## src/rtl/dh_pkg.sv

```systemverilog
// Shared definitions for the Diffie-Hellman datapath blocks.
package dh_pkg;

  localparam int unsigned DW      = 16;
  localparam int unsigned RED_LAT = 2 * DW;

  typedef enum logic [2:0] {
    IDLE  = 3'd0,
    CHECK = 3'd1,
    MUL   = 3'd2,
    RED   = 3'd3,
    DONE  = 3'd4
  } state_t;

  // Reducer latency for a given operand width: one quotient bit per cycle.
  function automatic int unsigned red_lat(input int unsigned w);
    return 2 * w;
  endfunction

endpackage

```

## src/rtl/mod_reduce.sv

```systemverilog
// Sequential restoring shift-subtract reducer: remainder of a 2W-bit dividend mod a W-bit modulus.
module mod_reduce
  import dh_pkg::*;
#(
  parameter int unsigned W = DW
) (
  input  logic           clk,
  input  logic           rst,
  input  logic           start,
  input  logic [2*W-1:0] dividend,
  input  logic [W-1:0]   modulus,
  output logic [W-1:0]   remainder,
  output logic           rdone
);

  localparam int unsigned LAT = red_lat(W);
  localparam int unsigned CW  = $clog2(LAT + 1);
  localparam int unsigned PW  = 2 * W;

  logic [PW-1:0] sh;
  logic [CW-1:0] cnt;
  logic          active;

  // One restoring step: shift in the next dividend bit, subtract if it fits.
  function automatic logic [W-1:0] step(input logic [W-1:0] r, input logic b, input logic [W-1:0] m);
    logic [W:0] t;
    t = {r, b};
    if (t >= {1'b0, m}) t = t - {1'b0, m};
    return t[W-1:0];
  endfunction

  // The first bit is consumed on the start edge so rdone lands LAT cycles after start.
  always_ff @(posedge clk or negedge rst) begin
    if (!rst) begin
      remainder <= '0;
      sh        <= '0;
      cnt       <= '0;
      active    <= 1'b0;
      rdone     <= 1'b0;
    end else begin
      rdone <= 1'b0;
      if (start) begin
        remainder <= step('0, dividend[PW-1], modulus);
        sh        <= dividend << 1;
        cnt       <= CW'(1);
        active    <= 1'b1;
      end else if (active) begin
        remainder <= step(remainder, sh[PW-1], modulus);
        sh        <= sh << 1;
        cnt       <= cnt + CW'(1);
        if (cnt == CW'(LAT - 1)) begin
          active <= 1'b0;
          rdone  <= 1'b1;
        end
      end
    end
  end

endmodule

```

## src/rtl/discrete_log.sv

```systemverilog
// Brute-force discrete logarithm: smallest e with base^e mod modulus == target.
module discrete_log
  import dh_pkg::*;
#(
  parameter int unsigned W = DW
) (
  input  logic         clk,
  input  logic         rst,
  input  logic         start,
  input  logic [W-1:0] base,
  input  logic [W-1:0] target,
  input  logic [W-1:0] modulus,
  output logic [W-1:0] exponent,
  output logic         found,
  output logic         done,
  output logic         busy
);

  localparam int unsigned PW = 2 * W;

  state_t         state, state_d;
  logic [W-1:0]   b_q, t_q, m_q, acc, k;
  logic [W-1:0]   b_d, t_d, m_d, acc_d, k_d, exponent_d;
  logic           found_d, done_d, busy_d;
  logic           red_start_c;
  logic [PW-1:0]  prod_c;
  logic [W-1:0]   rem;
  logic           rdone;

  // Full-width product; the reducer registers it on the MUL edge.
  assign prod_c = PW'(acc) * PW'(b_q);

  mod_reduce #(.W(W)) u_reduce (
    .clk       (clk),
    .rst       (rst),
    .start     (red_start_c),
    .dividend  (prod_c),
    .modulus   (m_q),
    .remainder (rem),
    .rdone     (rdone)
  );

  always_ff @(posedge clk or negedge rst) begin
    if (!rst) begin
      state    <= IDLE;
      b_q      <= '0;
      t_q      <= '0;
      m_q      <= '0;
      acc      <= '0;
      k        <= '0;
      exponent <= '0;
      found    <= 1'b0;
      done     <= 1'b0;
      busy     <= 1'b0;
    end else begin
      state    <= state_d;
      b_q      <= b_d;
      t_q      <= t_d;
      m_q      <= m_d;
      acc      <= acc_d;
      k        <= k_d;
      exponent <= exponent_d;
      found    <= found_d;
      done     <= done_d;
      busy     <= busy_d;
    end
  end

  always_comb begin
    state_d     = state;
    b_d         = b_q;
    t_d         = t_q;
    m_d         = m_q;
    acc_d       = acc;
    k_d         = k;
    exponent_d  = exponent;
    found_d     = found;
    done_d      = done;
    busy_d      = busy;
    red_start_c = 1'b0;

    unique case (state)
      IDLE: begin
        if (start) begin
          b_d        = base;
          t_d        = target;
          m_d        = modulus;
          exponent_d = '0;
          found_d    = 1'b0;
          done_d     = 1'b0;
          busy_d     = 1'b1;
          acc_d      = W'(1);
          k_d        = '0;
          if (modulus < W'(2) || base >= modulus || target >= modulus) state_d = DONE;
          else                                                          state_d = CHECK;
        end
      end
      CHECK: begin
        if (acc == t_q) begin
          found_d    = 1'b1;
          exponent_d = k;
          state_d    = DONE;
        end else if (k == m_q - W'(2)) begin
          state_d = DONE;
        end else begin
          state_d = MUL;
        end
      end
      MUL: begin
        red_start_c = 1'b1;
        state_d     = RED;
      end
      RED: begin
        if (rdone) begin
          acc_d   = rem;
          k_d     = k + W'(1);
          state_d = CHECK;
        end
      end
      DONE: begin
        done_d  = 1'b1;
        busy_d  = 1'b0;
        state_d = IDLE;
      end
      default: state_d = IDLE;
    endcase
  end

endmodule

```

## config.mk

```make
export PLATFORM = ihp-sg13g2
export DESIGN_NAME = discrete_log
export DESIGN_NICKNAME = d
export VERILOG_FILES = /design/src/rtl/dh_pkg.sv /design/src/rtl/mod_reduce.sv /design/src/rtl/discrete_log.sv
export SDC_FILE = /design/constraint.sdc
export NUM_CORES = 1
export LEC_CHECK = 0
export BUFFER_PORTS_ARGS = -buffer_cell sg13g2_buf_4
export CAP_MARGIN = 25
export CORE_MARGIN = 20
export CORE_UTILIZATION = 51
export DETAILED_ROUTE_END_ITERATION = 8
export PLACE_DENSITY_LB_ADDON = 0.3
export SETUP_SLACK_MARGIN = 0.3
export SYNTH_ARGS = -nofsm -noshare
export SYNTH_HDL_FRONTEND = slang
export SYNTH_SLANG_ARGS = --single-unit
export TNS_END_PERCENT = 100
```

## constraint.sdc

```tcl
create_clock -name clk -period 6.65 [get_ports clk]
set_clock_uncertainty 0.1 [all_clocks]
set_input_delay 0.665 -clock clk [delete_from_list [all_inputs] [get_ports clk]]
set_output_delay 0.665 -clock clk [all_outputs]
set_load 0.01 [all_outputs]
```

## ihp-sg13g2_excerpts/config.mk

```make
# From ihp-sg13g2/config.mk (excerpt)
# A value set with ?= is a default, which the design's own settings replace.
export DONT_USE_CELLS += \
sg13g2_lgcp_1 \
sg13g2_sighold \
sg13g2_slgcp_1 \
sg13g2_dfrbp_2
export IO_PLACER_V ?= Metal2
export IO_PLACER_H ?= Metal3
export CORE_MARGIN ?= 17.5
export PLACE_DENSITY ?= 0.65
export MIN_ROUTING_LAYER    ?= Metal2
export MAX_ROUTING_LAYER    ?= Metal5
```

## ihp-sg13g2_excerpts/tech.lef

```lef
# From ihp-sg13g2/lef/sg13g2_tech.lef (excerpt)
LAYER Metal2
  TYPE ROUTING ;
  DIRECTION VERTICAL ;
  PITCH 0.48 ;
  WIDTH 0.20 ;
END Metal2
LAYER Metal3
  TYPE ROUTING ;
  DIRECTION HORIZONTAL ;
  PITCH 0.42 ;
  WIDTH 0.20 ;
END Metal3
LAYER Metal4
  TYPE ROUTING ;
  DIRECTION VERTICAL ;
  PITCH 0.48 ;
  WIDTH 0.20 ;
END Metal4
LAYER Metal5
  TYPE ROUTING ;
  DIRECTION HORIZONTAL ;
  PITCH 0.42 ;
  WIDTH 0.20 ;
END Metal5
# From ihp-sg13g2/lef/sg13g2_stdcell.lef (excerpt)
SITE CoreSite
  CLASS CORE ;
  SIZE 0.48 BY 3.78 ;
END CoreSite
```

## ihp-sg13g2_excerpts/setRC.tcl

```tcl
# From ihp-sg13g2/setRC.tcl (excerpt)
# Resistance in kohm and capacitance in pF, per um of wire. Final timing uses extracted values instead.
set_layer_rc -layer Metal2 -resistance 2.53519E-03 -capacitance 1.69121E-04
set_layer_rc -layer Metal3 -resistance 1.54329E-03 -capacitance 1.82832E-04
set_layer_rc -layer Metal4 -resistance 6.31424E-04 -capacitance 1.66454E-04
set_layer_rc -layer Metal5 -resistance 6.84051E-04 -capacitance 8.57431E-05
set_wire_rc -signal -resistance 2.07259E-03 -capacitance 1.73072E-04
set_wire_rc -clock -resistance 2.48603E-03 -capacitance 1.44812E-04
```

## ihp-sg13g2_excerpts/cells.lib

```liberty
/* An excerpt, not the whole library; the values are those that the flow read. It holds, for a
   selection of cell families, the type with the most instances after synthesis of the first run. It
   also covers part of the worst setup path after layout of the first run. Some of that path's arcs
   have their delay table, with only the index points near the path's slews and loads. Of an arc's
   conditions, only those that set its delay on the path are kept. Further tables are examples, with
   their first few index points only. Other cells, attributes and tables are omitted. */
/* ihp-sg13g2/lib/sg13g2_stdcell_typ_1p20V_25C.lib */
library (sg13g2_stdcell_typ_1p20V_25C) {
  delay_model : table_lookup;
  capacitive_load_unit (1,pf);
  leakage_power_unit : "1pW";
  time_unit : "1ns";
  voltage_unit : "1V";
  nom_temperature : 25;
  nom_voltage : 1.2;
  operating_conditions (sg13g2_stdcell_typ_1p20V_25C) {
    process : 1;
    temperature : 25;
    voltage : 1.2;
  }
  power_lut_template (POWER_7x7ds1) {
    variable_1 : input_transition_time;
    variable_2 : total_output_net_capacitance;
  }
  lu_table_template (TIMING_DELAY_7x7ds1) {
    variable_1 : input_net_transition;
    variable_2 : total_output_net_capacitance;
  }
  cell (sg13g2_a21o_1) {
    area : 12.7008;
    pin (X) {
      direction : "output";
      function : "((A1*A2)+B1)";
      timing () {
        related_pin : "A1";
        timing_sense : positive_unate;
        timing_type : combinational;
        when : "!B1";
        cell_fall (TIMING_DELAY_7x7ds1) {
          index_1 ("0.0186, 0.0966");
          index_2 ("0.001, 0.0234");
          values ( \
            "0.0920313, 0.15567", \
            "0.121914, 0.18623" \
          );
        }
      }
    }
    pin (A1) {
      direction : "input";
      capacitance : 0.00271758;
      rise_capacitance : 0.00270998;
      fall_capacitance : 0.00272519;
    }
    pin (A2) {
      direction : "input";
      capacitance : 0.00280734;
      rise_capacitance : 0.00285139;
      fall_capacitance : 0.00276328;
    }
    pin (B1) {
      direction : "input";
      capacitance : 0.00263163;
      rise_capacitance : 0.00269596;
      fall_capacitance : 0.00256731;
    }
  }
  cell (sg13g2_buf_1) {
    area : 7.2576;
    cell_leakage_power : 110.317;
    pin (X) {
      direction : "output";
      function : "A";
    }
    pin (A) {
      direction : "input";
      capacitance : 0.00226339;
      rise_capacitance : 0.00229273;
      fall_capacitance : 0.00223405;
    }
  }
  cell (sg13g2_dfrbpq_1) {
    area : 48.9888;
    pin (Q) {
      direction : "output";
      function : "IQ";
      timing () {
        related_pin : "CLK";
        timing_sense : non_unate;
        timing_type : rising_edge;
        cell_rise (TIMING_DELAY_7x7ds1) {
          index_1 ("0.0186, 0.0966");
          index_2 ("0.0234, 0.039");
          values ( \
            "0.221556, 0.264872", \
            "0.259702, 0.303134" \
          );
        }
      }
    }
    pin (CLK) {
      direction : "input";
      capacitance : 0.00276968;
      rise_capacitance : 0.00296935;
      fall_capacitance : 0.00253673;
    }
    pin (D) {
      direction : "input";
      capacitance : 0.00141962;
      rise_capacitance : 0.00140953;
      fall_capacitance : 0.00142972;
    }
    pin (RESET_B) {
      direction : "input";
      capacitance : 0.00508666;
      rise_capacitance : 0.00509659;
      fall_capacitance : 0.00507838;
    }
    ff (IQ,IQN) {
      clear : "RESET_B'";
      clocked_on : "CLK";
      next_state : "D";
    }
  }
  cell (sg13g2_nand2_1) {
    area : 7.2576;
    cell_leakage_power : 81.2456;
    pin (Y) {
      direction : "output";
      function : "!(A*B)";
      internal_power () {
        related_pin : "B";
        rise_power (POWER_7x7ds1) {
          index_1 ("0.0186, 0.0966, 0.174");
          index_2 ("0.001, 0.0234");
          values ( \
            "0.00191815, 0.00206323", \
            "0.00176814, 0.00192937", \
            "0.00188254, 0.00186873" \
          );
        }
      }
    }
    pin (A) {
      direction : "input";
      capacitance : 0.00288593;
      rise_capacitance : 0.00292764;
      fall_capacitance : 0.00284422;
    }
    pin (B) {
      direction : "input";
      capacitance : 0.00297812;
      rise_capacitance : 0.00309603;
      fall_capacitance : 0.0028602;
    }
  }
  cell (sg13g2_nand2_2) {
    area : 10.8864;
    pin (Y) {
      direction : "output";
      function : "!(A*B)";
      timing () {
        related_pin : "B";
        timing_sense : negative_unate;
        timing_type : combinational;
        cell_fall (TIMING_DELAY_7x7ds1) {
          index_1 ("0.0966, 0.174");
          index_2 ("0.001, 0.0468");
          values ( \
            "0.0573555, 0.170153", \
            "0.0707263, 0.201703" \
          );
        }
      }
    }
    pin (A) {
      direction : "input";
      capacitance : 0.00559162;
      rise_capacitance : 0.00568422;
      fall_capacitance : 0.00549903;
    }
    pin (B) {
      direction : "input";
      capacitance : 0.00571313;
      rise_capacitance : 0.00595231;
      fall_capacitance : 0.00547395;
    }
  }
  cell (sg13g2_o21ai_1) {
    area : 9.072;
    cell_leakage_power : 126.64;
    pin (Y) {
      direction : "output";
      function : "!((A1+A2)*B1)";
      timing () {
        related_pin : "A2";
        timing_sense : negative_unate;
        timing_type : combinational;
        cell_fall (TIMING_DELAY_7x7ds1) {
          index_1 ("0.0186, 0.0966, 0.174");
          index_2 ("0.001, 0.0234");
          values ( \
            "0.0393224, 0.133673", \
            "0.0625656, 0.168741", \
            "0.0752713, 0.197652" \
          );
        }
      }
    }
    pin (A1) {
      direction : "input";
      capacitance : 0.00337155;
      rise_capacitance : 0.00346418;
      fall_capacitance : 0.00327892;
    }
    pin (A2) {
      direction : "input";
      capacitance : 0.0033406;
      rise_capacitance : 0.00352754;
      fall_capacitance : 0.00315366;
    }
    pin (B1) {
      direction : "input";
      capacitance : 0.00320963;
      rise_capacitance : 0.00329962;
      fall_capacitance : 0.00311964;
    }
  }
  cell (sg13g2_xnor2_1) {
    area : 14.5152;
    cell_leakage_power : 194.767;
    pin (Y) {
      direction : "output";
      function : "!(A^B)";
      internal_power () {
        related_pin : "B";
        rise_power (POWER_7x7ds1) {
          index_1 ("0.0186, 0.0966");
          index_2 ("0.001, 0.0234, 0.039");
          values ( \
            "0.00795466, 0.0079216, 0.00774113", \
            "0.00761747, 0.00777512, 0.00773681" \
          );
        }
      }
    }
    pin (A) {
      direction : "input";
      capacitance : 0.00562179;
      rise_capacitance : 0.00565498;
      fall_capacitance : 0.0055886;
    }
    pin (B) {
      direction : "input";
      capacitance : 0.00508831;
      rise_capacitance : 0.00510961;
      fall_capacitance : 0.00506701;
    }
  }
  cell (sg13g2_xor2_1) {
    area : 14.5152;
    pin (X) {
      direction : "output";
      function : "(A^B)";
      timing () {
        related_pin : "A";
        timing_sense : positive_unate;
        timing_type : combinational;
        when : "!B";
        cell_rise (TIMING_DELAY_7x7ds1) {
          index_1 ("0.0186, 0.0966");
          index_2 ("0.001, 0.0234");
          values ( \
            "0.0718354, 0.20564", \
            "0.108702, 0.241829" \
          );
        }
      }
    }
    pin (A) {
      direction : "input";
      capacitance : 0.00574527;
      rise_capacitance : 0.00581365;
      fall_capacitance : 0.00567688;
    }
    pin (B) {
      direction : "input";
      capacitance : 0.00513561;
      rise_capacitance : 0.00521677;
      fall_capacitance : 0.00505445;
    }
  }
}
```

* The excerpt's cells in the synthesized netlist of the first run
** Instances and area
- nand2_1 :: count 505, area 3665.1 um^2
- xnor2_1 :: count 368, area 5341.6 um^2
- o21ai_1 :: count 300, area 2721.6 um^2
- buf_1 :: count 240, area 1741.8 um^2
- dfrbpq_1 :: count 157, area 7691.2 um^2
- xor2_1 :: count 144, area 2090.2 um^2
- a21o_1 :: count 53, area 673.1 um^2
- nand2_2 :: count 2, area 21.8 um^2
- other types (24) :: count 1317, area 12857.6 um^2
- all cells :: count 3086, area 36804.0 um^2

* Cell delays on the worst setup path of the routed design of the first run
Loads are pin plus wire capacitance. Wire resistance can move a delay away from a plain table lookup.
** Launch
- Kind :: reg-to-reg
- Launch clock arrival :: 0.3651 ns
** Arcs
- dfrbpq_1 :: timing arc CLK->Q, edges rise->rise, wire delay to the input 0.0000 ns, slew at the input 0.0244 ns, load capacitance 0.0302 pF, cell delay 0.2432 ns, output arrival 0.6083 ns
- buf_1 :: timing arc A->X, edges rise->rise, wire delay to the input 0.0002 ns, slew at the input 0.1280 ns, load capacitance 0.0425 pF, cell delay 0.2106 ns, output arrival 0.8191 ns
- buf_1 :: timing arc A->X, edges rise->rise, wire delay to the input 0.0012 ns, slew at the input 0.1783 ns, load capacitance 0.0370 pF, cell delay 0.2090 ns, output arrival 1.0293 ns
- buf_1 :: timing arc A->X, edges rise->rise, wire delay to the input 0.0008 ns, slew at the input 0.1566 ns, load capacitance 0.0329 pF, cell delay 0.1924 ns, output arrival 1.2225 ns
- nand2_2 :: timing arc B->Y, edges rise->fall, wire delay to the input 0.0001 ns, slew at the input 0.1402 ns, load capacitance 0.0058 pF, cell delay 0.0779 ns, output arrival 1.3004 ns
- xor2_1 :: timing arc B->X, edges fall->fall, wire delay to the input 0.0000 ns, slew at the input 0.0479 ns, load capacitance 0.0061 pF, cell delay 0.1068 ns, output arrival 1.4072 ns
- xnor2_1 :: timing arc B->Y, edges fall->rise, wire delay to the input 0.0001 ns, slew at the input 0.0587 ns, load capacitance 0.0364 pF, cell delay 0.2735 ns, output arrival 1.6808 ns
- xnor2_1 :: timing arc A->Y, edges rise->rise, wire delay to the input 0.0005 ns, slew at the input 0.3192 ns, load capacitance 0.0242 pF, cell delay 0.2974 ns, output arrival 1.9786 ns
- xnor2_1 :: timing arc B->Y, edges rise->rise, wire delay to the input 0.0004 ns, slew at the input 0.2454 ns, load capacitance 0.0253 pF, cell delay 0.2894 ns, output arrival 2.2685 ns
- xnor2_1 :: timing arc B->Y, edges rise->rise, wire delay to the input 0.0004 ns, slew at the input 0.2533 ns, load capacitance 0.0097 pF, cell delay 0.1737 ns, output arrival 2.4425 ns
- nand3_1 :: timing arc C->Y, edges rise->fall, wire delay to the input 0.0001 ns, slew at the input 0.1392 ns, load capacitance 0.0125 pF, cell delay 0.1670 ns, output arrival 2.6096 ns
- nand3b_1 :: timing arc C->Y, edges fall->rise, wire delay to the input 0.0001 ns, slew at the input 0.1360 ns, load capacitance 0.0082 pF, cell delay 0.0991 ns, output arrival 2.7088 ns
- [... 4 more ...]
- nand4_1 :: timing arc C->Y, edges rise->fall, wire delay to the input 0.0002 ns, slew at the input 0.1615 ns, load capacitance 0.0090 pF, cell delay 0.1872 ns, output arrival 3.5862 ns
- a21o_1 :: timing arc A2->X, edges fall->fall, wire delay to the input 0.0002 ns, slew at the input 0.1463 ns, load capacitance 0.0078 pF, cell delay 0.1659 ns, output arrival 3.7524 ns
- a21o_1 :: timing arc A1->X, edges fall->fall, wire delay to the input 0.0000 ns, slew at the input 0.0414 ns, load capacitance 0.0196 pF, cell delay 0.1533 ns, output arrival 3.9057 ns
- a21oi_2 :: timing arc A2->Y, edges fall->rise, wire delay to the input 0.0007 ns, slew at the input 0.0771 ns, load capacitance 0.0264 pF, cell delay 0.1484 ns, output arrival 4.0547 ns
- o21ai_1 :: timing arc A1->Y, edges rise->fall, wire delay to the input 0.0008 ns, slew at the input 0.1432 ns, load capacitance 0.0144 pF, cell delay 0.1495 ns, output arrival 4.2050 ns
- a221oi_1 :: timing arc A1->Y, edges fall->rise, wire delay to the input 0.0003 ns, slew at the input 0.1231 ns, load capacitance 0.0153 pF, cell delay 0.2718 ns, output arrival 4.4772 ns
- o21ai_1 :: timing arc A1->Y, edges rise->fall, wire delay to the input 0.0002 ns, slew at the input 0.2499 ns, load capacitance 0.0083 pF, cell delay 0.1424 ns, output arrival 4.6198 ns
- a21oi_2 :: timing arc A1->Y, edges fall->rise, wire delay to the input 0.0001 ns, slew at the input 0.0937 ns, load capacitance 0.0217 pF, cell delay 0.1308 ns, output arrival 4.7508 ns
- nand3_1 :: timing arc B->Y, edges rise->fall, wire delay to the input 0.0006 ns, slew at the input 0.1169 ns, load capacitance 0.0072 pF, cell delay 0.1249 ns, output arrival 4.8762 ns
- a21oi_2 :: timing arc A1->Y, edges fall->rise, wire delay to the input 0.0001 ns, slew at the input 0.1186 ns, load capacitance 0.0129 pF, cell delay 0.1093 ns, output arrival 4.9856 ns
- xor2_1 :: timing arc A->X, edges rise->rise, wire delay to the input 0.0001 ns, slew at the input 0.0834 ns, load capacitance 0.0074 pF, cell delay 0.1408 ns, output arrival 5.1265 ns
- o21ai_1 :: timing arc A2->Y, edges rise->fall, wire delay to the input 0.0001 ns, slew at the input 0.0895 ns, load capacitance 0.0023 pF, cell delay 0.0664 ns, output arrival 5.1931 ns
** At the end point
- Data arrival time :: 5.1931 ns
- Data required time :: 6.7928 ns
- Path slack :: 1.5997 ns

==> results.sh, run 1 <==
export IMPL_die_h_um=309
export IMPL_grt_antenna_before_repair=0
export IMPL_syn_cell_area_um2=36800
export IMPL_yosys_register_bits=157
export IMPL_hold_path_class="flop to flop"
export IMPL_yosysTopAreaCellShare_pct=20.9
export IMPL_synth_area_top_cells="dfrbpq_1 (21%), xnor2_1 (15%), nand2_1 (10%), o21ai_1 (7.4%), xor2_1 (5.7%)"
export IMPL_crit_top_cell="xnor2_1"
export IMPL_setup_viol=0
export IMPL_avgRoutedWirePerCell_um=25.5
export IMPL_place_hpwl_mm=64.4
export IMPL_critical_path_slowest_cell="xnor2_1"
export IMPL_cts_resized=0
export IMPL_clk_path_buf_depth=3
export IMPL_ys_seq_area_share_pct=20.9
export IMPL_cp_required_ns=6.79
export IMPL_synth_top_flop_cell="dfrbpq_1"
export IMPL_crit_path_end_kind="flop"
export IMPL_root_buffer="buf_8"
export IMPL_dieWidth_um=309
export IMPL_diodes=0
export IMPL_grt_pass1_wl_mm=123
export IMPL_wl_metal2_mm=41.0
export IMPL_fmaxAchievable_mhz=198
export IMPL_metal4RoutedLength_mm=5.11
export IMPL_cp_start_kind="flop"
export IMPL_critPathTopFamily="XOR/XNOR gates"
export IMPL_rsz0062_at_grt="no"
export IMPL_grt_ovfl_total=0
export IMPL_nNetsFinal=3128
export IMPL_critPathKind="flop to flop"
export IMPL_worst_endpoint_arrival_ns=5.19
export IMPL_hold_viol=0
export IMPL_relSlewSlack_pct=81.1
export IMPL_htree_levels=5
export IMPL_synth_top_cells_by_count="nand2_1 (505), xnor2_1 (368), o21ai_1 (300)"
export IMPL_slowest_delay_ns=0.30
export IMPL_cts_setup_buffers=0
export IMPL_maxSlewViolCount=0
export IMPL_ios=70
export IMPL_outcome="finished with violations"
export IMPL_grt_pass1_vias=19000
export IMPL_use_metal2_pct=27.2
export IMPL_route_vias_total=20400
export IMPL_gr_usage_metal4_pct=0.728
export IMPL_insertion_delay_ns=0.38
export IMPL_grt_use_metal3_pct=15.7
export IMPL_grt_max_degree=17
export IMPL_clk_pin_slew_ns=0.03
export IMPL_vias_per_cell=6.64
export IMPL_path_max_fanout=8
export IMPL_cts_buffers=49
export IMPL_finalCritPeriodShare_pct=75.9
export IMPL_postRouteAntennaNets=0
export IMPL_tap_cells=0
export IMPL_fp_coreArea_um2=71000
export IMPL_syn_mean_instance_area_um2=11.9
export IMPL_syn_num_nets=3137
export IMPL_gp_congestion=0.512
export IMPL_wl_mm=78.5
export IMPL_first_pass_iters=5
export IMPL_synth_top_cell_by_area="dfrbpq_1"
export IMPL_wl_metal3_mm=32.3
export IMPL_synth_most_common_cell="nand2_1"
export IMPL_tightest_slew_ns=0.473
export IMPL_grt_busiest_layer="Metal2"
export IMPL_tns_ns=0
export IMPL_fill_cells=4132
export IMPL_postCtsHoldBufs=0
export IMPL_rrSetupSlack_ns=1.60
export IMPL_start_util_pct=51.8
export IMPL_period_needed_ns=5.05
export IMPL_clock_sinks=157
export IMPL_synthCells=3086
export IMPL_die_area_um2=95300
export IMPL_io_buffers=69
export IMPL_violations="fanout limit"
export IMPL_cp_buffers_inverters=3
export IMPL_route_detailed_drc=0
export IMPL_rows=70
export IMPL_drv_cap=0
export IMPL_yosysWarnings=1
export IMPL_drt_initial_drc_count=1468
export IMPL_cts_tree="built"
export IMPL_grt_use_total_pct=10.6
export IMPL_drive_gt1_share_pct=4.06
export IMPL_ys_types=32
export IMPL_area_growth_pct=3.41
export IMPL_drv_fanout=1
==> layout by cell type (no fill, tap or decap), types with 23 or more instances in the layout <==
cell type,n
nor4_1,24
and2_1,82
buf_4,69
a22oi_1,77
o21ai_1,300
a21oi_1,195
a221oi_1,36
nor2_1,215
and3_1,23
xnor2_1,368
or2_1,72
dfrbpq_1,157
nand2_1,505
a21o_1,53
nor3_1,54
buf_8,33
mux2_1,73
nand3_1,63
nor2b_1,47
nand2b_1,66
nand4_1,62
buf_1,187
inv_1,104
xor2_1,144
==> logic make-up (layout without fill, tap and decap cells) <==
group / after synthesis / after routing / share of synthesized area, %
flops: 157 / 157 / 20.9
simple gates: 1263 / 1263 / 28.8
compound gates: 664 / 664 / 17.8
buf+inv: 417 / 409 / 8.63
mux: 73 / 73 / 3.60
xor+xnor: 512 / 512 / 20.2
==> final cells by class <==
class | count | area, um2 | share of cell area, %
multi-input combinational | 2512 | 25900 | 68.2
timing repair buffer | 256 | 2360 | 6.20
sequential | 157 | 7690 | 20.2
inverter | 101 | 550 | 1.44
clock buffer | 49 | 1500 | 3.95
clock inverter | 3 | 16.3 | 0.0429
==> worst paths after layout <==
check | start | depth (start not counted) | endpoint
worst min register to register | u_reduce.cnt[5] | 1 | u_reduce.rdone
max in group asynchronous | rst | 5 | b_q[9]
worst max register to register | acc[1] | 27 | u_reduce.sh[30]
worst min-delay path | u_reduce.cnt[5] | 1 | u_reduce.rdone
min in group asynchronous | rst | 1 | done
worst max-delay path | acc[1] | 27 | u_reduce.sh[30]
==> sequential cells by signal, summed over array words and instances (netlist names), 6 cells and up <==
signal              flops
t_q                    16
m_q                    16
k                      16
u_reduce.remainder     16
u_reduce.cnt            6
acc                    16
u_reduce.sh            31
exponent               16
b_q                    16
==> metrics by stage <==
stage	cell area (um2)	utilization, %	setup WS [ns]	cells	hold slack, ns
2_1_floorplan	36800	-	2.92	3086	0.164
3_3_place_gp	36500	51.5	1.81	3026	0.177
3_5_place_dp	36500	51.5	1.61	3026	0.185
4_1_cts	38100	53.6	1.60	3078	0.191
5_1_grt	38100	53.6	1.09	3078	0.197
6_report	38100	53.6	1.60	3078	0.189
==> per-layer routing <==
| layer | up-vias | part of all wire (%) |
|---|---|---|
| Metal5 | - | 0.050 |
| Metal4 | 8 | 6.5 |
| Metal3 | 835 | 41 |
| Metal2 | 9270 | 52 |
| Metal1 | 10300 | - |
Power of run 1 is left out: the tool's default activity adds up to more than one toggle a clock period on the data nets, which glitch-free logic cannot reach.
==> inputs of run 2 (changes only) <==
--- a/config.mk
+++ b/config.mk
@@ -5,6 +5,7 @@
 export SDC_FILE = /design/constraint.sdc
 export NUM_CORES = 1
 export LEC_CHECK = 0
+export ABC_AREA = 1
 export BUFFER_PORTS_ARGS = -buffer_cell sg13g2_buf_4
 export CAP_MARGIN = 25
 export CORE_MARGIN = 20
==> constraint.sdc (replaced) <==
create_clock -name clk -period 4.32 [get_ports clk]
set_clock_uncertainty 0.1 [all_clocks]
set_input_delay 0.432 -clock clk [delete_from_list [all_inputs] [get_ports clk]]
set_output_delay 0.432 -clock clk [all_outputs]
set_load 0.01 [all_outputs]
==> results.sh, run 2 <==
export IMPL_outcome="finished with violations"
export IMPL_violations="fanout limit"
export IMPL_hold_path_class="input pin to flop"
export IMPL_vias_per_cell=5.90
export IMPL_route_vias_total=17700
export IMPL_tightest_slew_ns=0.621
export IMPL_reg2reg_to="u_reduce.sh[16]"
export IMPL_use_metal2_pct=26.1
export IMPL_relSlewSlack_pct=75.2
export IMPL_rrSetupSlack_ns=0.18
export IMPL_fill_cells=3540
export IMPL_synth_top_cell_by_area="dfrbpq_1"
export IMPL_r2r_start="b_q[12]"
export IMPL_wl_mm=68.1
export IMPL_grt_antenna_before_repair=0
export IMPL_setup_viol=0
export IMPL_slowest_delay_ns=0.23
export IMPL_fp_coreArea_um2=61400
export IMPL_grt_use_total_pct=10.4
export IMPL_ys_types=33
export IMPL_die_area_um2=84500
export IMPL_syn_cell_area_um2=32000
export IMPL_gr_usage_metal4_pct=1.23
export IMPL_critPathKind="flop to flop"
export IMPL_clk_pin_slew_ns=0.03
export IMPL_crit_top_cell="buf_1"
export IMPL_ff2ff_path_depth=35
export IMPL_postCtsHoldBufs=0
export IMPL_cts_buffers=49
export IMPL_drv_cap=0
export IMPL_area_growth_pct=9.55
export IMPL_rsz0062_at_grt="yes"
export IMPL_root_buffer="buf_8"
export IMPL_htree_levels=5
export IMPL_grt_pass1_vias=16500
export IMPL_cp_required_ns=4.46
export IMPL_gp_congestion=0.550
export IMPL_most_common_layout_cells="nand2_1 (534), inv_1 (353), xnor2_1 (239)"
export IMPL_syn_num_nets=2819
export IMPL_start_util_pct=52.1
export IMPL_tap_cells=0
export IMPL_grt_pass1_wl_mm=106
export IMPL_ys_seq_area_share_pct=24.0
export IMPL_holdWs_ns=0.149
export IMPL_hold_depth=3
export IMPL_stdcell_count=2998
export IMPL_largest_reg_flops=31
export IMPL_tns_ns=0
export IMPL_grt_max_degree=17
export IMPL_io_buffers=69
export IMPL_syn_mean_instance_area_um2=11.6
export IMPL_drv_fanout=1
export IMPL_clock_sinks=157
export IMPL_maxSlewViolCount=0
export IMPL_path_max_fanout=7
export IMPL_insertion_delay_ns=0.39
export IMPL_synth_area_top_cells="dfrbpq_1 (24%), nand2_1 (13%), xnor2_1 (11%), xor2_1 (9.3%), inv_1 (5.9%)"
export IMPL_crit_path_end_kind="flop"
export IMPL_die_h_um=291
export IMPL_synth_most_common_cell="nand2_1"
export IMPL_period_needed_ns=4.14
export IMPL_synthCells=2768
export IMPL_hp_start="target[1]"
export IMPL_first_pass_iters=5
export IMPL_drt_initial_drc_count=929
export IMPL_cts_tree="built"
export IMPL_nNetsFinal=3048
export IMPL_yosysTopAreaCellShare_pct=24.0
export IMPL_fmaxAchievable_mhz=242
export IMPL_grt_ovfl_total=0
export IMPL_ios=70
export IMPL_final_common_cell="nand2_1"
export IMPL_final_area_um2=35100
export IMPL_critical_path_slowest_cell="dfrbpq_1"
export IMPL_yosys_register_bits=157
export IMPL_top_register="u_reduce.sh"
export IMPL_cp_start_kind="flop"
export IMPL_place_inst=2847
export IMPL_grt_use_metal3_pct=15.3
export IMPL_drive_gt1_share_pct=9.67
export IMPL_dpl_instance_area_um2=32600
export IMPL_dieWidth_um=291
export IMPL_worst_endpoint_arrival_ns=4.28
export IMPL_place_hpwl_mm=56.0
export IMPL_hold_viol=0
export IMPL_avgRoutedWirePerCell_um=22.7
export IMPL_finalCritPeriodShare_pct=95.8
export IMPL_grt_busiest_layer="Metal2"
export IMPL_diodes=0
export IMPL_postRouteAntennaNets=0
export IMPL_route_detailed_drc=0
export IMPL_synth_top_flop_cell="dfrbpq_1"
export IMPL_rows=65
export IMPL_hold_end="t_q[1]"
export IMPL_synth_top_cells_by_count="nand2_1 (552), inv_1 (350), xnor2_1 (239)"
export IMPL_yosysWarnings=1
export IMPL_clk_path_buf_depth=3
[run 2: layout make-up]
| type | count | area, um2 | area share (%) |
|---|---|---|---|
| Clock buffer | 49 | 1500 | 4.29 |
| Timing Repair Buffer | 313 | 2980 | 8.50 |
| Sequential cell | 157 | 7720 | 22.0 |
| Inverter | 359 | 1970 | 5.62 |
| Clock inverter | 3 | 16.3 | 0.0465 |
| Multi-Input combinational cell | 2117 | 20900 | 59.6 |
[run 2: cells by family (layout without fill, tap and decap cells)]
group                  count (synthesis)  in the layout  share of synthesized area (%)
AO/OA/AOI/OAI                        436            436                           13.3
XOR/XNOR                             445            445                           20.2
buffers and inverters                494            724                           11.2
flip-flops                           157            157                           24.0
multiplexers                           7              7                          0.396
AND/OR/NAND/NOR                     1229           1229                           31.0
[run 2: metrics by stage]
stage | util, % | worst slack [ns]
5_1_grt | 57.1 | -0.146
6_report | 57.1 | 0.181
3_3_place_gp | 53.0 | 0.294
3_5_place_dp | 53.0 | 0.237
2_1_floorplan | - | 0.860
4_1_cts | 55.6 | 0.303
[run 2: worst max-delay path by stage]
stage,from,to,depth (start not counted)
floorplan,acc[1],u_reduce.sh[28],34
global placement,acc[1],u_reduce.remainder[0],37
detailed placement,b_q[5],u_reduce.remainder[0],40
CTS,acc[0],u_reduce.sh[28],43
global route,b_q[5],u_reduce.sh[16],39
finish,b_q[12],u_reduce.sh[16],35
[run 2: metal layers]
| layer | vias up | wire, um | share of wire, % |
|---|---|---|---|
| Metal1 | 9242 | - | - |
| Metal2 | 7772 | 35500 | 52 |
| Metal3 | 660 | 27200 | 40 |
| Metal4 | 0 | 5370 | 7.9 |
| Metal5 | - | 0 | 0 |
[run 2: critical path: cells and delay by family, from the launching register on]
kind / cells / cell delay (ns)
XOR/XNOR: 11 / 1.74
buffers and inverters: 17 / 1.34
AND/OR/NAND/NOR: 6 / 0.51
flip-flops: 1 / 0.23
AO/OA/AOI/OAI: 1 / 0.09
[run 2: what timing repair did]
item | CTS | global route
setup endpoints to repair | 5 | 20
setup buffers | 8 | 91
gates resized for setup | 9 | 68
pin swaps | 9 | 65
Power of run 2 is left out for the same reason.
==> inputs of run 3 (changes only) <==
--- a/config.mk
+++ b/config.mk
@@ -9,7 +9,7 @@
 export BUFFER_PORTS_ARGS = -buffer_cell sg13g2_buf_4
 export CAP_MARGIN = 25
 export CORE_MARGIN = 20
-export CORE_UTILIZATION = 51
+export CORE_UTILIZATION = 50
 export DETAILED_ROUTE_END_ITERATION = 8
 export PLACE_DENSITY_LB_ADDON = 0.3
 export SETUP_SLACK_MARGIN = 0.3
==> results.sh, run 3 (same netlist as run 2, synthesis figures left out) <==
export IMPL_outcome="finished with violations"
export IMPL_violations="fanout limit"
export IMPL_multiInputGateArea_um2=20900
export IMPL_clk_path_buf_depth=3
export IMPL_wl_mm=67.2
export IMPL_wl_metal2_mm=34.9
export IMPL_drt_initial_drc_count=945
export IMPL_largest_reg_flops=31
export IMPL_start_util_pct=50.8
export IMPL_slowest_delay_ns=0.24
export IMPL_htree_levels=5
export IMPL_hold_viol=0
export IMPL_grt_antenna_before_repair=0
export IMPL_hold_path_class="input pin to asynchronous set/reset pin"
export IMPL_critPathKind="flop to flop"
export IMPL_relSlewSlack_pct=77.5
export IMPL_clk_pin_slew_ns=0.03
export IMPL_r2r_start="b_q[3]"
export IMPL_rsz0062_at_grt="yes"
export IMPL_register_area_um2=7720
export IMPL_gp_congestion=0.541
export IMPL_grt_ovfl_total=0
export IMPL_cp_required_ns=4.47
export IMPL_finalCritPeriodShare_pct=92.7
export IMPL_maxSlewViolCount=0
export IMPL_grt_pass1_vias=16600
export IMPL_critical_path_slowest_cell="dfrbpq_2"
export IMPL_place_hpwl_mm=54.5
export IMPL_cts_buffers=49
export IMPL_die_area_um2=85900
export IMPL_ff2ff_path_depth=42
export IMPL_final_util_pct=55.8
export IMPL_crit_top_cell="nand2_2"
export IMPL_wl_metal3_mm=28.0
export IMPL_insertion_delay_ns=0.38
export IMPL_rows=66
export IMPL_cp_start_kind="flop"
export IMPL_fill_cells=3690
export IMPL_grt_max_degree=17
export IMPL_die_h_um=293
export IMPL_nNetsFinal=3055
export IMPL_reg2reg_to="u_reduce.remainder[0]"
export IMPL_routed_top_layer="Metal5"
export IMPL_grt_pass1_wl_mm=104
export IMPL_metal4RoutedLength_mm=4.21
export IMPL_setup_viol=0
export IMPL_route_vias_total=17700
export IMPL_ios=70
export IMPL_fp_coreArea_um2=63100
export IMPL_clock_sinks=157
export IMPL_vias_per_cell=5.90
export IMPL_grt_use_total_pct=10.0
export IMPL_drv_fanout=1
export IMPL_dieWidth_um=293
export IMPL_tns_ns=0
export IMPL_worst_endpoint_arrival_ns=4.15
export IMPL_postCtsHoldBufs=0
export IMPL_most_common_layout_cells="nand2_1 (534), inv_1 (351), xnor2_1 (239)"
export IMPL_postRouteAntennaNets=0
export IMPL_diodes=0
export IMPL_area_growth_pct=9.87
export IMPL_io_buffers=69
export IMPL_cts_tree="built"
export IMPL_avgRoutedWirePerCell_um=22.3
export IMPL_period_needed_ns=4.00
export IMPL_crit_path_end_kind="flop"
export IMPL_first_pass_iters=5
export IMPL_route_detailed_drc=0
export IMPL_tap_cells=0
export IMPL_fmaxAchievable_mhz=250
export IMPL_final_common_cell="nand2_1"
export IMPL_top_register="u_reduce.sh"
export IMPL_rrSetupSlack_ns=0.32
export IMPL_tightest_slew_ns=0.564
export IMPL_drv_cap=0
export IMPL_drive_gt1_share_pct=10.3
export IMPL_root_buffer="buf_8"
export IMPL_path_max_fanout=7
[run 3: changes by cell type in the layout (fill, tap and decap cells not counted), moves of 4 or more]
| cell | previous run | this run |
|---|---|---|
| dfrbpq_1 | 143 | 139 |
| dfrbpq_2 | 14 | 18 |
| buf_2 | 15 | 22 |
| a21oi_1 | 136 | 140 |
| buf_4 | 74 | 83 |
| buf_1 | 215 | 208 |
| a21oi_2 | 13 | 9 |
[run 3: worst max path at each step]
stage | start | endpoint | slack [ns] | depth (start not counted)
floorplan | acc[1] | u_reduce.sh[28] | 0.86 | 34
finish | b_q[3] | u_reduce.remainder[0] | 0.32 | 42
CTS | acc[8] | u_reduce.remainder[0] | 0.31 | 31
global route | acc[6] | u_reduce.sh[28] | 0.01 | 44
global placement | acc[6] | u_reduce.remainder[0] | 0.27 | 37
detailed placement | acc[6] | u_reduce.remainder[0] | 0.13 | 37
[run 3: layout make-up]
class | count | area share, %
Clock buffer | 49 | 4.27
Clock inverter | 3 | 0.0464
Inverter | 359 | 5.63
Multi-Input combinational cell | 2117 | 59.4
Sequential cell | 157 | 21.9
Timing Repair Buffer | 320 | 8.75
[run 3: critical path, delay by kind of cell, from the launching register on]
family	cells	cell delay (ns)
AOI/OAI and AO/OA	5	0.59
xor gates and xnor gates	1	0.18
buffers and inverters	3	0.18
DFF	1	0.24
and+or+nand+nor	33	2.57
[run 3: repair_timing]
action	in CTS	in global routing
setup buffers	21	92
pin swaps	16	90
gates resized for setup	19	76
endpoints found under the setup margin	6	17
[run 3: stage by stage]
step / hold slack, ns / area (um2) / std cells / setup slack [ns]
after global placement: 0.180 / 32500 / 2840 / 0.270
after detailed placement: 0.184 / 32500 / 2840 / 0.133
final: 0.157 / 35200 / 3005 / 0.316
after global routing: 0.106 / 35200 / 3005 / 0.0122
after CTS: 0.109 / 34200 / 2913 / 0.310
after floorplan: 0.168 / 32000 / 2768 / 0.860
[run 3: per-layer routing]
metal | vias to the layer above | GRT usage [%]
Metal4 | 8 | 0.612
Metal5 | - | 0
Metal3 | 563 | 15.6
Metal2 | 7923 | 24.8
Metal1 | 9237 | -
Power of run 3 is left out for the same reason.
